[src/rtl/bin_to_bcd_seq.sv]
`default_nettype none
// ============================================================================
//  Module      : bin_to_bcd_seq
//  Description : Sequential WIDTH-bit binary to DIGITS-digit BCD converter
//                (shift-add-3) with start/busy/done and leading-zero blanking.
//  Revision    : 1.0  initial release
// ============================================================================
module bin_to_bcd_seq #(
    parameter int WIDTH  = 6,
    parameter int DIGITS = 2
) (
    input  logic                  clk,
    input  logic                  rst_n,
    input  logic                  start,
    input  logic [WIDTH-1:0]      bin_in,
    output logic                  busy,
    output logic                  done,
    output logic [4*DIGITS-1:0]   bcd_out,
    output logic [DIGITS-1:0]     blank
);

    localparam int c_CW = $clog2(WIDTH + 1);
    localparam int c_AW = 4 * DIGITS;

    function automatic logic [63:0] f_pow10(input int n);
        logic [63:0] p;
        p = 64'd1;
        for (int i = 0; i < n; i++) begin
            p = p * 64'd10;
        end
        return p;
    endfunction

    localparam logic [63:0] c_DEC_RANGE = f_pow10(DIGITS);
    localparam logic [63:0] c_BIN_RANGE = 64'd1 << WIDTH;
    localparam logic [DIGITS-1:0] c_BLANK_RST = ~(DIGITS'(1));

    // Every binary value must be representable in DIGITS decimal digits.
    generate
        if (WIDTH < 1 || WIDTH > 60 || DIGITS < 1 || DIGITS > 18 ||
            c_DEC_RANGE < c_BIN_RANGE) begin : g_bad_params
            $error("bin_to_bcd_seq: 10**DIGITS must exceed 2**WIDTH-1");
        end
    endgenerate

    typedef enum logic [0:0] {
        S_IDLE  = 1'b0,
        S_SHIFT = 1'b1
    } state_t;

    state_t             r_state;
    logic [WIDTH-1:0]   r_bin;
    logic [c_AW-1:0]    r_acc;
    logic [c_CW-1:0]    r_cnt;
    logic               r_busy;
    logic               r_done;
    logic [c_AW-1:0]    r_bcd;
    logic [DIGITS-1:0]  r_blank;

    logic [c_AW-1:0]    w_adj;
    logic [c_AW-1:0]    w_acc_next;
    logic [WIDTH-1:0]   w_bin_next;
    logic [DIGITS:0]    w_zero_from;
    logic [DIGITS-1:0]  w_blank;

    generate
        for (genvar k = 0; k < DIGITS; k++) begin : g_add3
            assign w_adj[4*k +: 4] = (r_acc[4*k +: 4] >= 4'd5) ?
                                     (r_acc[4*k +: 4] + 4'd3) : r_acc[4*k +: 4];
        end
    endgenerate

    assign w_acc_next = {w_adj[c_AW-2:0], r_bin[WIDTH-1]};
    assign w_bin_next = r_bin << 1;

    // w_zero_from[k]: digits k..DIGITS-1 of the final value are all zero.
    assign w_zero_from[DIGITS] = 1'b1;
    generate
        for (genvar k = 0; k < DIGITS; k++) begin : g_blank
            assign w_zero_from[k] = (w_acc_next[4*k +: 4] == 4'd0) & w_zero_from[k+1];
        end
    endgenerate

    assign w_blank = w_zero_from[DIGITS-1:0] & c_BLANK_RST;

    always_ff @(posedge clk or negedge rst_n) begin
        if (!rst_n) begin
            r_state <= S_IDLE;
            r_bin   <= '0;
            r_acc   <= '0;
            r_cnt   <= '0;
            r_busy  <= 1'b0;
            r_done  <= 1'b0;
            r_bcd   <= '0;
            r_blank <= c_BLANK_RST;
        end else begin
            case (r_state)
                S_IDLE: begin
                    r_done <= 1'b0;
                    if (start) begin
                        r_bin   <= bin_in;
                        r_acc   <= '0;
                        r_cnt   <= c_CW'(WIDTH);
                        r_busy  <= 1'b1;
                        r_state <= S_SHIFT;
                    end
                end
                S_SHIFT: begin
                    r_acc <= w_acc_next;
                    r_bin <= w_bin_next;
                    r_cnt <= r_cnt - c_CW'(1);
                    if (r_cnt == c_CW'(1)) begin
                        r_bcd   <= w_acc_next;
                        r_blank <= w_blank;
                        r_done  <= 1'b1;
                        r_busy  <= 1'b0;
                        r_state <= S_IDLE;
                    end
                end
                default: begin
                    r_state <= S_IDLE;
                end
            endcase
        end
    end

    assign busy    = r_busy;
    assign done    = r_done;
    assign bcd_out = r_bcd;
    assign blank   = r_blank;

endmodule
`default_nettype wire
[config.mk]
export PLATFORM = ihp-sg13g2
export DESIGN_NAME = bin_to_bcd_seq
export DESIGN_NICKNAME = d
export VERILOG_FILES = /design/src/rtl/bin_to_bcd_seq.sv
export SDC_FILE = /design/constraint.sdc
export NUM_CORES = 1
export LEC_CHECK = 0
export BUFFER_PORTS_ARGS = -buffer_cell sg13g2_buf_2
export CAP_MARGIN = 20
export CORE_MARGIN = 18
export CORE_UTILIZATION = 55
export DETAILED_ROUTE_END_ITERATION = 8
export PLACE_DENSITY_LB_ADDON = 0.15
export SYNTH_ARGS = -nofsm -noshare
export SYNTH_HDL_FRONTEND = slang
export SYNTH_SLANG_ARGS = --single-unit
[constraint.sdc]
create_clock -name clk -period 2.3 [get_ports clk]
set_input_delay 0.345 -clock clk [delete_from_list [all_inputs] [get_ports clk]]
set_output_delay 0.345 -clock clk [all_outputs]
set_load 0.1 [all_outputs]
==> flow_summary_export.csv, run 1 <==
group,metric,value,unit
global_route,antenna_found_initial,0,
die,core,4350,sq um
placed_design,io_buffers,19,
logic_synthesis,synth_most_common_cell,"dfrbpq_1",
clock_tree,cts_setup_buffers,0,
logic_synthesis,syn_inst,145,
sta,layout_setup_ws,1050,ps
cells_and_area,antenna-diode-count,0,
clock_tree,clockBufferDepth,2,
logic_synthesis,avgSynthCellArea,17.5,sq um
sta,finalCritPeriodShare,54.3,%
critical_path,start_kind,"flop",
sta,drv_fanout,0,
run_status,run_status,"finished clean",
sta,fin_setup_tns,0,ps
die,die-area,10800,sq um
drt,metal2_length,2.32,mm
logic_synthesis,synthSimpleGateAreaFrac,16.6,%
logic_synthesis,synth_cell_types,21,
drt,drc,0,
placed_design,globalplace.congestion,0.474,
clock_tree,cts.clk_slew.worst_paths,60,ps
power,p_leak,106,nW
power,pwr-share-clk,9.2,%
hold_path,holdPathStages,2,
critical_path,cp.required,2410,ps
clock_tree,clock-sinks,29,
logic_synthesis,yosys_warnings,1,
power,p_int,1.35,mW
drt,drt_iter0_markers,78,
logic_synthesis,synth_area_leader_cell,"dfrbpq_1",
drt,dr.pass1.iters,4,
die,io_pins,21,
global_route,grt_pass1_wl,6.92,mm
clock_tree,cts_resized,0,
placed_design,hpwlAfterDp,3.12,mm
logic_synthesis,synth-compound-area-share,13.8,%
logic_synthesis,synth.area.mux_share,6.43,%
logic_synthesis,synthXorXnorAreaFrac,1.71,%
die,num_rows,17,
sta,final_max_slew_viol_count,0,
sta,worst_pin_slew,374,ps
sta,relSlewSlack,85.1,%
placed_design,pre_cts_ws,1060,ps
cells_and_area,post-route-util,64.9,%
logic_synthesis,synth_top_cell_area_share,55.9,%
run,maxCapViolCount,0,
drt,viasPerCell,6.05,
sta,hold_viol,0,
sta,rsz0062_at_grt,"false",
die,initial_core_util,58.4,%
clock_tree,cts_buffers,9,
drt,wl_metal3,1.75,mm
drt,via_count,1089,
hold_path,hold_path.class,"reg2reg",
clock_tree,h-tree-depth,3,
logic_synthesis,syn_nets,154,
power,pwr_density_cell,753,nW/um^2
sta,fmax,801,MHz
drt,wl_metal4,73,um
logic_synthesis,synth_ff_type,"dfrbpq_1",
power,pwr-share-comb,38.8,%
clock_tree,cts_tree,"done",
power,totalPowerFinal,2.13,mW
power,ir_drop,3.96,mV
logic_synthesis,synth_comb_area_leader,"simple AND/OR/NAND/NOR gates",
sta,period_needed,1250,ps
global_route,grt_max_degree,9,
cells_and_area,area.growth.synth_to_final,11.1,%
critical_path,cp-end-kind,"flop",
logic_synthesis,ys_top_cells_by_area,"dfrbpq_1, mux2_1, o21ai_1",
critical_path,crit_arrival,1360,ps
global_route,grt_pass1_vias,1154,
logic_synthesis,synth-seq-area-share,55.9,%
logic_synthesis,synthesis.area,2540,sq um
clock_tree,cts_root_buf,"buf_2",
drt,ant_nets,0,
critical_path,reg2regPathDepth,4,
sta,finClkSkew,9.62,ps
clock_tree,clock_latency,240,ps
cells_and_area,fillers,234,
logic_synthesis,synthTopCellsByCount,"dfrbpq_1, o21ai_1, nand2_1",
die,die_h,104,um
cells_and_area,design_area,2820,sq um
power,seqPwrFrac,52.0,%
critical_path,cp_max_fo,8,
placed_design,dpl_cell_area,2730,sq um
cells_and_area,drive_above_1_share,16.7,%
clock_tree,cts_hold_buffers,0,
power,switchingPower,0.779,mW
drt,wl,4.15,mm
global_route,grt_remaining_overflow,0,
critical_path,critPathKind,"reg2reg",
logic_synthesis,ys_ff_latch,29,
die,die-width,104,um
die,n_tap_cell,0,
power,sw_frac_of_total,36.6,%
drt,wire_per_inst,23.1,um
cells_and_area,nNetsFinal,188,
global_route,grtUsageTotal,6.04,%
sta,setup_viol,0,
critical path, stage by stage, from the launching register on:
cell      delay [ps]
dfrbpq_1         260
inv_4             60
nor4_2           350
buf_1            250
mux2_1           200
power groups by stage:
stage | Combinational (mW) | Clock, mW | Sequential, mW
finish | 0.825 | 0.197 | 1.11
CTS | 0.830 | 0.199 | 1.11
global placement | 0.804 | 0 | 1.11
floorplan | 0.427 | 0 | 1.33
detailed placement | 0.822 | 0 | 1.12
global route | 0.891 | 0.224 | 1.13
path summary, 6_finish.rpt:
| check | slack [ps] | start | end |
|---|---|---|---|
| worst min register to register | 290 | r_bin[3] | r_bin[4] |
| worst max-delay path | 1050 | r_state | bcd_out[1] |
| min in group asynchronous | 320 | rst_n | r_acc[5] |
| worst min-delay path | 290 | r_bin[3] | r_bin[4] |
| max in group asynchronous | 1530 | rst_n | bcd_out[0] |
| worst max register to register | 1050 | r_state | bcd_out[1] |
logic make-up (layout without fill, tap and decap cells):
group                     count (synthesis)  count (layout)
and+or+nand+nor                          49              49
other                                     1               1
AOI/OAI and AO/OA                        36              36
DFF                                      29              29
xor gates and xnor gates                  3               3
muxes                                     9               9
buffers and inverters                    18              53
layout by cell type, fill, tap and decap left out:
master,instances
xor2_1,1
mux2_1,9
xnor2_1,2
a21o_1,4
a22oi_1,5
nand2_1,14
a21oi_1,12
dfrbpq_1,29
nand3b_1,2
o21ai_1,15
buf_2,28
or2_1,3
buf_1,11
nor4_2,1
inv_4,1
nor2_1,9
nand2b_1,5
nor3_1,6
tielo,1
nor2b_1,9
inv_1,13
per-layer routing:
metal | GRT usage, % | up-vias | share of wire, %
Metal3 | 8.62 | 23 | 42
Metal5 | 0 | - | 0.24
Metal1 | - | 577 | -
Metal4 | 0 | 2 | 1.8
Metal2 | 16.6 | 487 | 56
sequential cells by signal (all words and copies together), names as in the netlist:
| signal | flops |
|---|---|
| bcd_out | 8 |
| r_acc | 8 |
| r_bin | 6 |
| r_cnt | 3 |
| blank | 1 |
| busy | 1 |
| done | 1 |
| r_state | 1 |
metrics by stage:
step / hold slack [ps] / cells
2_1_floorplan: 266 / 145
3_3_place_gp: 271 / 168
3_5_place_dp: 276 / 168
4_1_cts: 291 / 180
5_1_grt: 285 / 180
6_report: 288 / 180
layout make-up:
| cell class | count | area (sq um) | share of cell area [%] |
|---|---|---|---|
| sequential | 29 | 1420 | 50.3 |
| multi-input combinational | 97 | 980 | 34.7 |
| timing repair buffer | 30 | 252 | 8.93 |
| clock buffer | 9 | 81.6 | 2.89 |
| inverter | 11 | 65.3 | 2.31 |
| clock inverter | 3 | 16.3 | 0.578 |
| tie | 1 | 7.26 | 0.257 |
(Power assumes the default switching activity.)
==> inputs of run 2 (changes only) <==
==> constraint.sdc (replaced) <==
create_clock -name clk -period 1.2 [get_ports clk]
set_input_delay 0.18 -clock clk [delete_from_list [all_inputs] [get_ports clk]]
set_output_delay 0.18 -clock clk [all_outputs]
set_load 0.1 [all_outputs]
==> run 2 against run 1 <==
Effect of this change:
- sequential cell count is the same
- die area is the same
- clock power grew 95%
- count of clock-buffer cells in the layout is the same
- register-to-register slack lost 880 ps
- critical endpoint is now bcd_out[6]
==> flow_summary_export.csv, run 2 (synthesized netlist as in run 1, its figures left out) <==
group,metric,value,unit
sta,finClkSkew,10.8,ps
cells_and_area,drive_above_1_share,16.4,%
sta,hold_viol,0,
run,maxCapViolCount,0,
critical_path,worst_r2r_endpoint,"bcd_out[6]",
drt,dr.pass1.iters,4,
sta,final_max_slew_viol_count,0,
run_status,run_status,"finished clean",
placed_design,io_buffers,19,
global_route,antenna_found_initial,0,
cells_and_area,final_cell_mix,"dfrbpq_1, buf_2, o21ai_1, nand2_1, buf_1",
sta,worst_pin_slew,224,ps
die,num_rows,17,
drt,viasPerCell,5.92,
die,die_h,104,um
critical_path,ff2ff_setup_slack,170,ps
die,die-width,104,um
cells_and_area,area.growth.synth_to_final,12.0,%
power,p_leak,104,nW
clock_tree,clock-sinks,29,
clock_tree,cts_buffers,9,
hold_path,hold_path.class,"in2reg",
clock_tree,cts_setup_buffers,0,
sta,finalCritPeriodShare,85.8,%
critical_path,startpoint,"r_state",
critical_path,r2r-start,"r_state",
die,die-area,10800,sq um
global_route,grtUsageTotal,5.93,%
clock_tree,cts_tree,"done",
drt,ant_nets,0,
clock_tree,h-tree-depth,3,
clock_tree,cts.clk_slew.worst_paths,60,ps
die,io_pins,21,
sta,fmax,971,MHz
placed_design,globalplace.congestion,0.474,
drt,wl_metal3,1.87,mm
hold_path,hold_start,"bin_in[0]",
placed_design,hpwlAfterDp,3.07,mm
drt,wire_per_inst,22.6,um
cells_and_area,fillers,234,
sta,rsz0062_at_grt,"false",
drt,wl_metal4,21,um
critical_path,cp-end-kind,"flop",
global_route,grt_pass1_vias,1119,
global_route,grt_pass1_wl,6.78,mm
clock_tree,cts_root_buf,"buf_2",
global_route,grt_max_degree,9,
sta,setup_viol,0,
sta,relSlewSlack,91.1,%
drt,drc,0,
cells_and_area,final_common_cell,"dfrbpq_1",
sta,period_needed,1030,ps
clock_tree,clock_latency,230,ps
sta,layout_setup_ws,171,ps
die,initial_core_util,58.4,%
critical_path,cp_max_fo,8,
drt,drt_iter0_markers,85,
critical_path,worstSetupEndpoint,"bcd_out[6]",
die,n_tap_cell,0,
critical_path,critPathKind,"reg2reg",
cells_and_area,nNetsFinal,191,
die,core,4350,sq um
drt,via_count,1083,
drt,wl,4.14,mm
placed_design,pre_cts_ws,185,ps
drt,metal2_length,2.25,mm
cells_and_area,antenna-diode-count,0,
sta,drv_fanout,0,
critical_path,cp.required,1310,ps
clock_tree,cts_resized,0,
critical_path,reg2regPathDepth,4,
critical_path,start_kind,"flop",
clock_tree,clockBufferDepth,2,
power,pwr_density_cell,1430,nW/um^2
clock_tree,cts_hold_buffers,0,
critical_path,crit_arrival,1140,ps
sta,fin_setup_tns,0,ps
global_route,grt_remaining_overflow,0,
power,ir_drop,13.4,mV
run 2: changes by cell type in the layout (fill, tap and decap cells not counted):
cell / before / now
buf_1: 11 / 14
run 2: metal layers:
layer | share of wire, % | up-vias | track usage [%]
Metal1 | - | 579 | -
Metal2 | 54 | 499 | 15.6
Metal3 | 45 | 5 | 9.02
Metal4 | 0.51 | 0 | 0
Metal5 | 0 | - | 0
run 2: where the power goes:
part	internal, mW	switching [mW]
sequential	1.88	0.241
clock	0.154	0.230
combinational	0.548	1.02
run 2: per-stage QoR:
stage	util (%)	power [mW]	instances	hold WS [ps]	instance area, sq um
after floorplan	-	3.37	145	266	2540
after global placement	63.2	3.67	171	271	2750
after detailed placement	63.2	3.71	171	280	2750
after CTS	65.4	4.09	183	119	2840
after global routing	65.4	4.30	183	109	2840
final	65.4	4.08	183	123	2840
run 2: layout make-up:
type,instances,area [sq um],share of cell area [%]
Clock buffer,9,81.6,2.87
Sequential cell,29,1420,49.9
Tie cell,1,7.26,0.255
Inverter,11,65.3,2.30
Timing Repair Buffer,33,274,9.63
Clock inverter,3,16.3,0.574
Multi-Input combinational cell,97,980,34.4
run 2: worst min-delay path by stage:
stage	to	slack [ps]	cells past startpoint
final	r_bin[0]	120	3
after global routing	r_bin[0]	110	3
after CTS	r_bin[0]	120	3
after detailed placement	r_bin[4]	280	2
after global placement	r_bin[3]	270	2
after floorplan	r_bin[2]	270	2
run 2: critical path, stage by stage, from the launching register on:
cell and delay, ps:
dfrbpq_1 280, inv_4 70, nor4_2 160, buf_1 210, mux2_1 200
==> inputs of run 3 (changes only) <==
--- a/config.mk
+++ b/config.mk
@@ -7,8 +7,10 @@
 export LEC_CHECK = 0
 export BUFFER_PORTS_ARGS = -buffer_cell sg13g2_buf_2
 export CAP_MARGIN = 20
+export CELL_PAD_IN_SITES_DETAIL_PLACEMENT = 1
+export CELL_PAD_IN_SITES_GLOBAL_PLACEMENT = 1
 export CORE_MARGIN = 18
-export CORE_UTILIZATION = 55
+export CORE_UTILIZATION = 45
 export DETAILED_ROUTE_END_ITERATION = 8
 export PLACE_DENSITY_LB_ADDON = 0.15
 export SYNTH_ARGS = -nofsm -noshare
==> run 3 against run 2 <==
Effect of this change:
- sequential cell count unchanged
- clock skew down 7.2 ps
- routed wire length up 8.1%
- cell area up 1.3%
- largest power group unchanged
- highest routed layer unchanged
==> flow_summary_export.csv, run 3 (synthesized netlist as in run 1, its figures left out) <==
group,metric,value,unit
critical_path,cp_top_family,"buffers and inverters",
power,sw_frac_of_total,35.6,%
drt,wl_metal4,84,um
clock_tree,cts_hold_buffers,0,
power,pwr_density_cell,1470,nW/um^2
run_status,run_status,"finished clean",
cells_and_area,area.growth.synth_to_final,13.4,%
clock_tree,cts_tree,"done",
cells_and_area,final_common_cell,"dfrbpq_1",
clock_tree,cts_setup_buffers,0,
clock_tree,clockBufferDepth,2,
cells_and_area,layout.cells.non_filler,181,
placed_design,place_inst,169,
clock_tree,cts_buffers,9,
global_route,grt_max_degree,9,
drt,dr.pass1.iters,4,
die,n_tap_cell,0,
sta,layout_setup_ws,176,ps
drt,wl,4.47,mm
sta,worst_pin_slew,240,ps
drt,drt_iter0_markers,70,
hold_path,hold_path.class,"in2reg",
critical_path,critPathBufInv,3,
drt,ant_nets,0,
clock_tree,h-tree-depth,3,
power,pwr-share-clk,12.2,%
clock_tree,cts.clk_slew.worst_paths,40,ps
power,switchingPower,1.50,mW
cells_and_area,drive_above_1_share,17.1,%
clock_tree,cts_resized,0,
drt,metal2_length,2.49,mm
drt,wire_per_inst,24.7,um
sta,rsz0062_at_grt,"false",
die,die-width,111,um
global_route,grt_pass1_wl,7.39,mm
sta,holdWs,142,ps
global_route,grtUsageTotal,5.59,%
drt,drc,0,
critical_path,cpMaxStageDelayCell,"dfrbpq_1",
placed_design,io_buffers,19,
sta,relSlewSlack,90.4,%
sta,final_max_slew_viol_count,0,
die,io_pins,21,
power,seqPwrFrac,50.3,%
cells_and_area,nNetsFinal,189,
global_route,antenna_found_initial,0,
power,ir_drop,6.64,mV
clock_tree,clock-sinks,29,
critical_path,start_kind,"flop",
clock_tree,clock_latency,220,ps
power,p_leak,153,nW
drt,viasPerCell,5.99,
critical_path,critPathKind,"reg2reg",
sta,setup_viol,0,
placed_design,dpl_cell_area,2730,sq um
sta,drv_fanout,0,
placed_design,globalplace.congestion,0.472,
critical_path,cp-end-kind,"flop",
cells_and_area,design_area,2880,sq um
run,maxCapViolCount,0,
global_route,grt_pass1_vias,1180,
sta,finalCritPeriodShare,85.4,%
sta,fmax,976,MHz
sta,period_needed,1020,ps
power,p_int,2.72,mW
die,num_rows,19,
cells_and_area,final_cell_mix,"dfrbpq_1, buf_2, o21ai_1, nand2_1, inv_1",
critical_path,cp.required,1300,ps
critical_path,path_cells,"inv_4 -> nor4_2 -> buf_2 -> buf_1 -> nor2_1 -> a21oi_1",
placed_design,hpwlAfterDp,3.31,mm
power,pwr-share-comb,37.5,%
die,die_h,111,um
critical_path,cp_slowest_stage_delay,250,ps
critical_path,crit_arrival,1120,ps
die,die-area,12300,sq um
clock_tree,cts_root_buf,"buf_4",
placed_design,pre_cts_ws,184,ps
drt,via_count,1085,
cells_and_area,antenna-diode-count,0,
die,core,5380,sq um
critical_path,cp_max_fo,7,
global_route,grt_remaining_overflow,0,
drt,wl_metal3,1.89,mm
sta,finClkSkew,3.60,ps
sta,fin_setup_tns,0,ps
drt,top_layer_used,"Metal4",
die,initial_core_util,47.2,%
sta,hold_viol,0,
==> run 3: path summary, 6_finish.rpt <==
kind                           start          to  slack [ps]  cells after the start
setup / recovery             r_state    blank[1]         180                      6
hold / removal             bin_in[0]    r_bin[0]         140                      3
setup reg to reg             r_state    blank[1]         180                      6
hold reg to reg                 busy        busy         280                      2
max in group asynchronous      rst_n  bcd_out[0]         680                      2
min in group asynchronous      rst_n    r_acc[6]         210                      1
==> run 3: worst register-to-register path: cells and delay by family, from the launching register on <==
family	cells	stage delay (ps)
and+or+nand+nor	2	230
AOI/OAI and AO/OA	1	60
DFF	1	250
buffers and inverters	3	360
==> run 3: layout make-up <==
cell class	instances	area (sq um)
clock buffers	9	131
clock inverters	3	16.3
fillers	363	2500
inverters	11	65.3
multi-input cells	97	980
flip-flops and latches	29	1420
tie cells	1	7.26
repair buffers	31	261
==> run 3: through the flow <==
| step | utilization [%] | total power [mW] |
|---|---|---|
| 5_1_grt | 53.6 | 4.47 |
| 3_5_place_dp | 50.8 | 3.74 |
| 2_1_floorplan | - | 3.37 |
| 6_report | 53.6 | 4.22 |
| 3_3_place_gp | 50.8 | 3.68 |
| 4_1_cts | 53.6 | 4.27 |
==> run 3: power by group through the flow <==
stage | Clock [mW] | Sequential [mW] | Combinational, mW
2_1_floorplan | 0 | 2.55 | 0.818
3_3_place_gp | 0 | 2.13 | 1.55
3_5_place_dp | 0 | 2.14 | 1.60
4_1_cts | 0.528 | 2.13 | 1.61
5_1_grt | 0.568 | 2.17 | 1.73
6_report | 0.513 | 2.13 | 1.59
==> run 3: metal layers <==
metal   vias to the layer above  track usage, %
Metal5                        -               0
Metal4                        0               0
Metal3                       15            8.24
Metal2                      486            15.0
Metal1                      584               -
